<file path="src/rtl/aes_key_sync_loader.sv">
// aes_key_sync_loader: assembles a 128-bit key and a 128-bit sync from one
// Avalon-ST config packet. It then hands the pair to the AES encryptor over
// a valid/rdy handshake, delivering exactly one pair per good packet.
//
// Ports:
//   clk, rst         clock; asynchronous active-low reset
//   cfg_data/valid/  config stream: key words then sync words, MS word first
//   sop/eop, cfg_rdy
//   key_out,sync_out assembled pair, stable while key_valid=1
//   key_valid/rdy    key+sync handshake to the encryptor
//   err_short        one-cycle pulse: packet ended early
//   err_long         one-cycle pulse: packet ran past its last word
//   reissue          (AES_SYNC_AUTO_INC_EN only) re-present the last pair
//                    with sync incremented by one
//
// Optional feature macro: AES_SYNC_AUTO_INC_EN
module aes_key_sync_loader #(
  parameter int unsigned WORD_WIDTH = 32
) (
  input  logic                  clk,
  input  logic                  rst,
  input  logic [WORD_WIDTH-1:0] cfg_data,
  input  logic                  cfg_valid,
  input  logic                  cfg_sop,
  input  logic                  cfg_eop,
  output logic                  cfg_rdy,
  output logic [127:0]          key_out,
  output logic [127:0]          sync_out,
  output logic                  key_valid,
  input  logic                  key_rdy,
`ifdef AES_SYNC_AUTO_INC_EN
  input  logic                  reissue,
`endif
  output logic                  err_short,
  output logic                  err_long
);

  localparam int unsigned WORDS_PER_FIELD = 128 / WORD_WIDTH;
  localparam int unsigned NUM_WORDS       = 2 * WORDS_PER_FIELD;
  localparam int unsigned CNT_W           = $clog2(NUM_WORDS);
  localparam logic [CNT_W-1:0] LAST_IDX   = CNT_W'(NUM_WORDS - 1);

  typedef enum logic [1:0] {
    COLLECT = 2'd0,
    PRESENT = 2'd1,
    DRAIN   = 2'd2
  } state_t;

  state_t           state;
  logic [CNT_W-1:0] cnt;
  logic [255:0]     shadow;
`ifdef AES_SYNC_AUTO_INC_EN
  logic             has_pair;
`endif

  logic             cfg_xfer_c;
  logic [CNT_W-1:0] idx_c;
  logic [7:0]       lsb_c;
  logic [255:0]     shadow_wr_c;
  logic             store_c;

  // A sop word always lands in slot 0, even in the middle of a packet.
  assign cfg_xfer_c = cfg_valid & cfg_rdy;
  assign idx_c      = cfg_sop ? '0 : cnt;
  assign lsb_c      = 8'((NUM_WORDS - 1 - 32'(idx_c)) * WORD_WIDTH);

  // Words are stored only if they start a packet or continue one that a sop
  // opened. While draining, only a new sop is stored.
  assign store_c = cfg_xfer_c &&
                   (state == DRAIN ? cfg_sop : (cfg_sop || cnt != '0));

  // The shadow with the incoming word merged in. The last word feeds the
  // outputs directly, with no extra cycle.
  always_comb begin
    shadow_wr_c = shadow;
    shadow_wr_c[lsb_c +: WORD_WIDTH] = cfg_data;
  end

  // Control FSM and all registered outputs.
  always_ff @(posedge clk or negedge rst) begin
    if (!rst) begin
      state     <= COLLECT;
      cnt       <= '0;
      shadow    <= '0;
      cfg_rdy   <= 1'b0;
      key_out   <= '0;
      sync_out  <= '0;
      key_valid <= 1'b0;
      err_short <= 1'b0;
      err_long  <= 1'b0;
`ifdef AES_SYNC_AUTO_INC_EN
      has_pair  <= 1'b0;
`endif
    end else begin
      err_short <= 1'b0;
      err_long  <= 1'b0;
      case (state)
        COLLECT, DRAIN: begin
          cfg_rdy <= 1'b1;
          if (store_c) begin
            shadow <= shadow_wr_c;
            if (idx_c == LAST_IDX) begin
              cnt <= '0;
              if (cfg_eop) begin
                key_out   <= shadow_wr_c[255:128];
                sync_out  <= shadow_wr_c[127:0];
                key_valid <= 1'b1;
                cfg_rdy   <= 1'b0;
                state     <= PRESENT;
`ifdef AES_SYNC_AUTO_INC_EN
                has_pair  <= 1'b1;
`endif
              end else begin
                err_long <= 1'b1;
                state    <= DRAIN;
              end
            end else if (cfg_eop) begin
              err_short <= 1'b1;
              cnt       <= '0;
              state     <= COLLECT;
            end else begin
              cnt   <= idx_c + CNT_W'(1);
              state <= COLLECT;
            end
          end else if (cfg_xfer_c && state == DRAIN && cfg_eop) begin
            cnt   <= '0;
            state <= COLLECT;
          end
`ifdef AES_SYNC_AUTO_INC_EN
          // Any config transfer this cycle wins over reissue.
          else if (!cfg_xfer_c && state == COLLECT && cnt == '0 &&
                   has_pair && reissue) begin
            sync_out  <= sync_out + 128'(1);
            key_valid <= 1'b1;
            cfg_rdy   <= 1'b0;
            state     <= PRESENT;
          end
`endif
        end
        PRESENT: begin
          if (key_rdy) begin
            key_valid <= 1'b0;
            cfg_rdy   <= 1'b1;
            state     <= COLLECT;
          end
        end
        default: begin
          state <= COLLECT;
        end
      endcase
    end
  end

endmodule

</file>
<file path="config.mk">
export PLATFORM = ihp-sg13g2
export DESIGN_NAME = aes_key_sync_loader
export DESIGN_NICKNAME = d
export VERILOG_FILES = /design/src/rtl/aes_key_sync_loader.sv
export SDC_FILE = /design/constraint.sdc
export NUM_CORES = 1
export LEC_CHECK = 0
export BUFFER_PORTS_ARGS = -buffer_cell sg13g2_buf_4
export CORE_ASPECT_RATIO = 1.75
export CORE_UTILIZATION = 54
export DETAILED_ROUTE_END_ITERATION = 8
export PLACE_DENSITY_LB_ADDON = 0.15
export SLEW_MARGIN = 20
export SYNTH_ARGS = -nofsm -noshare
export SYNTH_HDL_FRONTEND = slang
export SYNTH_SLANG_ARGS = --single-unit
</file>
<file path="constraint.sdc">
create_clock -name clk -period 2.14 [get_ports clk]
set_input_delay 0.642 -clock clk [delete_from_list [all_inputs] [get_ports clk]]
set_output_delay 0.642 -clock clk [all_outputs]
set_load 0.05 [all_outputs]
</file>
# Word level (Yosys, flattened, before mapping)
# Index checks and enable logic that the tools add are counted.
[word_totals] out_inout_bits=260 ramBits=0 latchBits=0 memories=0 romBits=0 input_bits=38 reg_bits=521 elab_cells=68
[op_classes] eq_ne=8 add_sub_neg=3 muxes=30 div=0 bitwise=1 n_mul=0 shifts=2 magnitude_cmp=0 n_reduce_logical=15
[ops] op="$bwmux 256" count=1
[ops] op="$shift 32x10->256 const A" count=1
[ops] op="$shiftx 32x10->256" count=1
[ops] op="$mux 1" count=16
[ops] op="$mux 3" count=5
[ops] op="$mux 2" count=5
[ops] op="$neg 8->10" count=1
[ops] op="$ne 2x2->1 const B" count=4
[ops] op="$reduce_and 2->1" count=4
[ops] op="$reduce_and 5->1" count=1
[ops] op="$pmux 1 s2" count=2
[ops] op="$pmux 2 s2" count=1
[ops] op="$reduce_and 4->1" count=1
[ops] op="$reduce_bool 2->1" count=2
[ops] op="$add 3x1->3 const B" count=1
[ops] op="$eq 3x3->1 const B" count=1
[ops] op="$logic_and 1x1->1" count=3
[ops] op="$ne 3x3->1 const B" count=1
[ops] op="$reduce_bool 3->1" count=1
[ops] op="$sub 3x3->3 const A" count=1
[ops] op="$eq 2x1->1 const B" count=1
[ops] op="$eq 2x2->1 const B" count=1
[ops] op="$logic_not 2->1" count=1
[ops] op="$reduce_or 2->1" count=1
[ops] op="other kinds (2)" count=2

# Logic depth before layout (Yosys ltp)
# Gate-level depths: netlist of the first run.
[depth] depth_word=6 mapped_depth=8 ltp_nobuf=4

# Worst setup path after synthesis of the first run
# Ideal clock, no wire load.
[synth_timing] kind="input-to-reg" from="input cfg_sop" to="register key_out[0]" n_path_buf=4 path_slack_ps=584 required_time_ps=2017 arrival_time_ps=1433 path_stages=8 cell_sequence="buf_4 nor2b_2 nand3_1 nor2_1 buf_4 buf_8 buf_8 mux2_1"
[synth_between] elab_chain_len=5 word_cells_on_any_way=11 classes_between="2 x add/sub; 1 x eq/ne; 2 x shift; 3 x mux; 3 x reduce/logical"
[synth_rtl] item="start, declared" line="24" rtl="input logic cfg_sop,"
[synth_rtl] item="$mux 3" line="64" rtl="assign idx_c = cfg_sop ? '0 : cnt;"
[synth_rtl] item="$sub 3x3->3" line="65" rtl="assign lsb_c = 8'((NUM_WORDS - 1 - 32'(idx_c)) * WORD_WIDTH);"
[synth_rtl] item="$neg 8->10" line="76" rtl="shadow_wr_c[lsb_c +: WORD_WIDTH] = cfg_data;"
[synth_rtl] item="$shiftx 32x10->256 / $shift 32x10->256 (equally long branches)" line="76"
[synth_rtl] item="$bwmux 256" line="76"
[synth_rtl] item="end signal, assigned" line="105" rtl="key_out <= shadow_wr_c[255:128];"
[synth_rtl] item="end, declared" line="27" rtl="output logic [127:0] key_out,"
# Parallel ways exist; a longest one is shown, timed or not.
# A chain may end at the register's enable or synchronous reset.

# Worst setup path after layout of the first run
[layout_timing] from="input cfg_sop" to="register shadow[66]"
[layout_between] elab_chain_len=5 word_cells_on_any_way=10 classes_between="2 x add/sub; 2 x shift; 3 x mux; 3 x reduce/logical"
[layout_rtl] item="$mux 3" line="64"
[layout_rtl] item="$sub 3x3->3" line="65"
[layout_rtl] item="$neg 8->10" line="76"
[layout_rtl] item="$shiftx 32x10->256 / $shift 32x10->256 (equally long branches)" line="76"
[layout_rtl] item="$bwmux 256" line="76"
[layout_rtl] item="end signal, assigned" line="101" rtl="shadow <= shadow_wr_c;"
[layout_rtl] item="end, declared" line="51" rtl="logic [255:0] shadow;"
# Parallel ways exist; a longest one is shown, timed or not.

==> results of run 1 <==
## metrics by stage
stage | worst slack (ps) | cells | hold slack (ps) | utilization, % | area, um2
2_1_floorplan | 584 | 1414 | 299 | - | 39600
3_3_place_gp | 89.3 | 1825 | 304 | 60.7 | 44000
3_5_place_dp | 60.1 | 1825 | 309 | 60.7 | 44000
4_1_cts | 422 | 1908 | 316 | 65.9 | 47800
5_1_grt | 337 | 1908 | 321 | 65.9 | 47800
6_report | 405 | 1908 | 313 | 65.9 | 47800
## layer usage
layer   GRT usage (%)  up-vias  wire [um]
Metal3           17.0       89      34100
Metal2           25.6     5930      39500
Metal1              -     6379          -
Metal4         0.0648        0        848
Metal5              0        -          0
## cell type report
cell class	instances	area (um2)
Clock buffer	82	3720
Clock inverter	1	5.44
Fill cell	3095	24700
Inverter	3	16.3
Multi-Input combinational cell	764	13300
Sequential cell	489	24000
Timing Repair Buffer	569	6720
## power by group
part	switching, mW	internal (mW)	total [mW]
logic	0.625	0.893	1.52
registers	0.278	13.5	13.8
clock network	2.71	5.56	8.28
total	3.62	19.9	23.6
## worst max-delay path, stage by stage
cell,delay [ps]
buf_4,80
nor2_2,80
nand3_1,390
nand2b_1,250
buf_1,280
mux2_1,190
## final timing paths
path,end,slack [ps],cells past startpoint
min in group asynchronous,sync_out[59]$_DFFE_PN0P_,590,1
setup / recovery,shadow[66]$_DFFE_PN0P_,400,6
hold reg to reg,key_valid$_DFFE_PN0P_,310,1
setup reg to reg,shadow[66]$_DFFE_PN0P_,490,5
max in group asynchronous,key_out[0]$_DFFE_PN0P_,890,4
hold / removal,key_valid$_DFFE_PN0P_,310,1
## sequential cells by signal, indices dropped and copies added, names as in the netlist
| signal | count |
|---|---|
| err_long | 1 |
| shadow | 224 |
| state | 2 |
| cnt | 3 |
| cfg_rdy | 1 |
| sync_out | 128 |
| err_short | 1 |
| key_out | 128 |
| key_valid | 1 |
## cells in the final DEF (no fill, tap or decap), types with 4 or more instances in the layout
cell / netlist / routed
and2_1: 5 / 5
nand3_1: 4 / 4
nor2b_1: 5 / 5
o21ai_1: 7 / 7
buf_2: 27 / 43
buf_8: 33 / 15
buf_4: 23 / 313
inv_1: 3 / 4
buf_1: 65 / 198
buf_16: 10 / 82
nand2_1: 8 / 8
nor3_1: 4 / 4
dfrbpq_1: 489 / 489
nor2_1: 10 / 10
mux2_1: 704 / 704
## cells by family (layout without fill, tap and decap cells)
| group | Yosys count | after routing |
|---|---|---|
| multiplexers | 704 | 704 |
| flip-flops | 489 | 489 |
| buffers and inverters | 161 | 655 |
| AND/OR/NAND/NOR | 51 | 51 |
| AO/OA/AOI/OAI | 9 | 9 |
==> results.toml, run 1 <==
[run_status]
run_status = "finished with violations"
failed_checks = "max-fanout violations"

[sta]
number_of_max_fanout_violations_in_the_final_report = 1
min_period_ps = 1740
max_slew.worst_pin.slew_ps = 485
slew_headroom_pct = 80.6
final.period_utilization_pct = 81.1
report.final.hold_viol_count = 0
count_of_final_max_slew_check_failures = 0
max_freq_ghz = 0.576
clock-skew-final_ps = 7.09
setup_repair_after_global_routing_missed_its_margin = "false"
setup_total_negative_slack_ps = 0
final_setup_vio_count = 0

[routing]
route.detailed.drc = 0
first_iter_violations = 494
wl_per_cell_um = 39.0
routed_via_density = 6.50
vias = 12400
detail_route.first_pass.iterations = 4
routed_wirelength_um = 74400
drt.antenna.violating_nets = 0

[clocking]
clk_latency_ps = 320
number_of_buffers_created_by_cts = 79
root_buffer = "buf_16"
cts.htree.levels = 4
post_cts_hold_buffer_count = 0
cts_tree = "done"
cts_setup_buffers = 0
clk_pin_slew_worst_paths_ps = 20
postCtsResizedCells = 0
cts.sinks = 489
clock_tree.buffer_depth = 3

[global_routing]
wire_length_of_the_first_global_routing_pass_um = 112000
grt_remaining_overflow = 0
maximum_number_of_pins_on_one_net_before_global_route_repair = 17
first_global_vias = 14100
number_of_antenna_violations_at_the_first_check_in_global_routing = 0
groute.usage.overall_pct = 10.4

[floorplan]
rows = 94
horizontal_die_dimension_um = 240
pin_count = 298
die_y_um = 393
floorplan.initialDensity_pct = 54.6
tapcell.inserted = 0
core_region_area_mm2 = 0.0725
floorplan.die_area_mm2 = 0.0942

[setup_path]
startpoint_type = "input port"
worst_r2r_startpoint = "cnt[0]$_DFFE_PN0P_"
crit_type = "input port to flip-flop"
critical_path.startpoint = "cfg_sop"
critical_path.endpoint_type = "flip-flop"
crit_arrival_ps = 1930
critPathRequiredTime_ps = 2330
critical_path_peak_fanout = 8

[logic_synthesis]
yosysTopAreaCellShare_pct = 60.5
main_combinational_cell_family_by_area_after_synthesis = "multiplexers"
synth-warning-count = 1
post-synth-top-area-cell = "dfrbpq_1"
number_of_distinct_library_cell_variants_in_the_gate_level_netlist_after_synthesis = 25
yosys-top-cells-count = "704 x mux2_1, 489 x dfrbpq_1, 65 x buf_1"
yosys-mux-area-fraction_pct = 32.3
synth_simple_gate_area_share_pct = 1.21
postSynthNetCount = 1452
synth-compound-area-share_pct = 0.215
yosysSeqAreaShare_pct = 60.5
synth.avg_cell_area_um2 = 28.0
ys.flop_type = "dfrbpq_1"
synth_cells = 1414
postSynthRegisterBits = 489
post_synth_xor_area_fraction_pct = 0
synth_area_mm2 = 0.0396
post_synth_main_area_contributors = "dfrbpq_1 61%, mux2_1 32%, buf_8 2.0%"
yosys.cell_count.top_type = "mux2_1"

[placed_design]
input_output_buffers = 297
place.gp.congestion = 0.530
hpwlAfterDp_um = 56300

[power]
leakage_nw = 1990
ir_drop_v = 0.0142
powerDensity_mw_per_mm2 = 493
totalPowerFinal_mw = 23.6

[finish]
final_nets = 1944
antenna_cells = 0
drive_gt1_share_pct = 24.1
synthToLayoutAreaGrowth_pct = 20.6

[job]
maxCapViolations = 0

[hold_path]
timing.hold.worst.class = "flip-flop to flip-flop"
worst_hold_startpoint = "key_valid$_DFFE_PN0P_"
Note: power is estimated with default switching activity, not from simulation.
==> run 2: changes to the inputs <==
- clock period: 2.14 -> 1.7 ns (I/O delays scaled with it)
==> results.toml, run 2 (synthesized netlist as in run 1, its figures left out) <==
[run_status]
run_status = "finished with violations"
failed_checks = "max-fanout violations"

[finish]
mostFrequentLayoutCells = "704 x mux2_1, 489 x dfrbpq_1, 325 x buf_4"
layout_top_registers = "shadow: 224 flops, key_out: 128 flops, sync_out: 128 flops"
combined_area_of_the_multi_input_logic_cells_mm2 = 0.0133
layout.area.seq_mm2 = 0.0240
drive_gt1_share_pct = 26.6
n_fill_cell = 3060
final_nets = 1961
synthToLayoutAreaGrowth_pct = 22.5
fin_util_pct = 66.9
final_design_area_no_fill_mm2 = 0.0485
final_cell_count_no_fill = 1925
layout.cells.most_common = "mux2_1"
antenna_cells = 0
flip_flop_count_of_the_largest_register_all_copies_and_words_added = 224
largest_register = "shadow"

[global_routing]
groute.usage.overall_pct = 10.4
grt_remaining_overflow = 0
first_global_vias = 14000
number_of_antenna_violations_at_the_first_check_in_global_routing = 0
maximum_number_of_pins_on_one_net_before_global_route_repair = 17
wire_length_of_the_first_global_routing_pass_um = 111000

[power]
ir_drop_v = 0.0130
net-switching-power_mw = 4.53
powerDensity_mw_per_mm2 = 612
netSwitchingFraction_pct = 15.3
leakage_nw = 1960
p_int_mw = 25.2
share_of_total_power_in_the_clock_network_pct = 35.0
share_comb_of_total_power_pct = 6.6
share_seq_of_total_power_pct = 58.4

[sta]
max_slew.worst_pin.slew_ps = 288
report.final.hold_viol_count = 0
final.setup.worst_slack_ps = 221
setup_repair_after_global_routing_missed_its_margin = "false"
setup_total_negative_slack_ps = 0
slew_headroom_pct = 88.5
final_setup_vio_count = 0
clock-skew-final_ps = 9.99
number_of_max_fanout_violations_in_the_final_report = 1
max_freq_ghz = 0.676
final.period_utilization_pct = 87.0
count_of_final_max_slew_check_failures = 0
min_period_ps = 1480

[clocking]
number_of_buffers_created_by_cts = 79
cts.htree.levels = 4
cts_setup_buffers = 0
clock_tree.buffer_depth = 3
postCtsResizedCells = 0
clk_pin_slew_worst_paths_ps = 20
root_buffer = "buf_16"
clk_latency_ps = 320
cts_tree = "done"
post_cts_hold_buffer_count = 0
cts.sinks = 489

[job]
maxCapViolations = 0

[routing]
route.detailed.drc = 0
detail_route.first_pass.iterations = 4
drt.antenna.violating_nets = 0
metal3RoutedLength_um = 33700
wl_metal2_um = 39900
vias = 12300
top_signal_layer_used = "Metal5"
routed_via_density = 6.41
routed_wirelength_um = 74200
first_iter_violations = 444
wl_per_cell_um = 38.6
metal4_length_um = 595

[setup_path]
critical_path.max_stage_delay_ps = 280
crit_type = "flip-flop to flip-flop"
path_cells = "nor2b_2 > nand3_1 > nor2_1 > buf_2 > buf_8 > buf_1 > mux2_1"
critical_path_peak_fanout = 8
startpoint_type = "flip-flop"
crit_arrival_ps = 1670
critical_path.endpoint_type = "flip-flop"
critPathRequiredTime_ps = 1890
cp_slowest_cell = "dfrbpq_1"

[floorplan]
core_region_area_mm2 = 0.0725
pin_count = 298
horizontal_die_dimension_um = 240
rows = 94
floorplan.die_area_mm2 = 0.0942
die_y_um = 393
floorplan.initialDensity_pct = 54.6
tapcell.inserted = 0

[placed_design]
post_place_cell_area_mm2 = 0.0448
place.gp.congestion = 0.543
dp.cells = 1842
input_output_buffers = 297
post-place-ws_ps = -2.53
hpwlAfterDp_um = 57000

[hold_path]
timing.hold.worst.class = "flip-flop to flip-flop"
run 2: changes by cell type in the layout (fill, tap and decap cells not counted):
cell and change:
buf_8 +22, buf_16 +4, buf_1 -36, buf_4 +12, buf_2 +15
run 2: power by group through the flow:
| stage | Sequential, mW | Clock, mW | Combinational, mW |
|---|---|---|---|
| floorplan | 17.4 | 0 | 1.35 |
| global placement | 17.4 | 0 | 1.93 |
| detailed placement | 17.4 | 0 | 1.97 |
| CTS | 17.3 | 10.5 | 1.99 |
| global route | 17.4 | 10.9 | 2.14 |
| finish | 17.3 | 10.4 | 1.97 |
run 2: critical path, delay by kind of cell, from the launching register on:
kind                   cells  cell delay (ps)
DFF                        1              280
muxes                      1              210
buffers and inverters      3              440
and+or+nand+nor            3              420
run 2: final timing paths:
path,from,end,slack [ps],depth (start not counted)
hold reg to reg,shadow[70]$_DFFE_PN0P_,shadow[70]$_DFFE_PN0P_,310,1
min in group asynchronous,rst,shadow[116]$_DFFE_PN0P_,570,2
max in group asynchronous,rst,key_out[114]$_DFFE_PN0P_,550,5
setup / recovery,cnt[1]$_DFFE_PN0P_,sync_out[110]$_DFFE_PN0P_,220,7
hold / removal,shadow[70]$_DFFE_PN0P_,shadow[70]$_DFFE_PN0P_,310,1
setup reg to reg,cnt[1]$_DFFE_PN0P_,sync_out[110]$_DFFE_PN0P_,220,7
run 2: area by class of cell:
cell class	instances	share of cell area, %
inverter	3	0.0337
clock buffer	82	7.67
multi-input combinational	764	27.5
clock inverter	1	0.0112
sequential	489	49.4
timing repair buffer	586	15.4
run 2: through the flow:
stage          total power, mW  hold slack (ps)
5_1_grt                   30.4              322
6_report                  29.7              314
4_1_cts                   29.8              317
2_1_floorplan             18.7              299
3_3_place_gp              19.3              308
3_5_place_dp              19.4              309
run 2: layer usage:
layer,track usage (%),up-vias
Metal1,-,6415
Metal2,25.7,5832
Metal3,16.7,86
Metal4,0.0648,2
Metal5,0,-
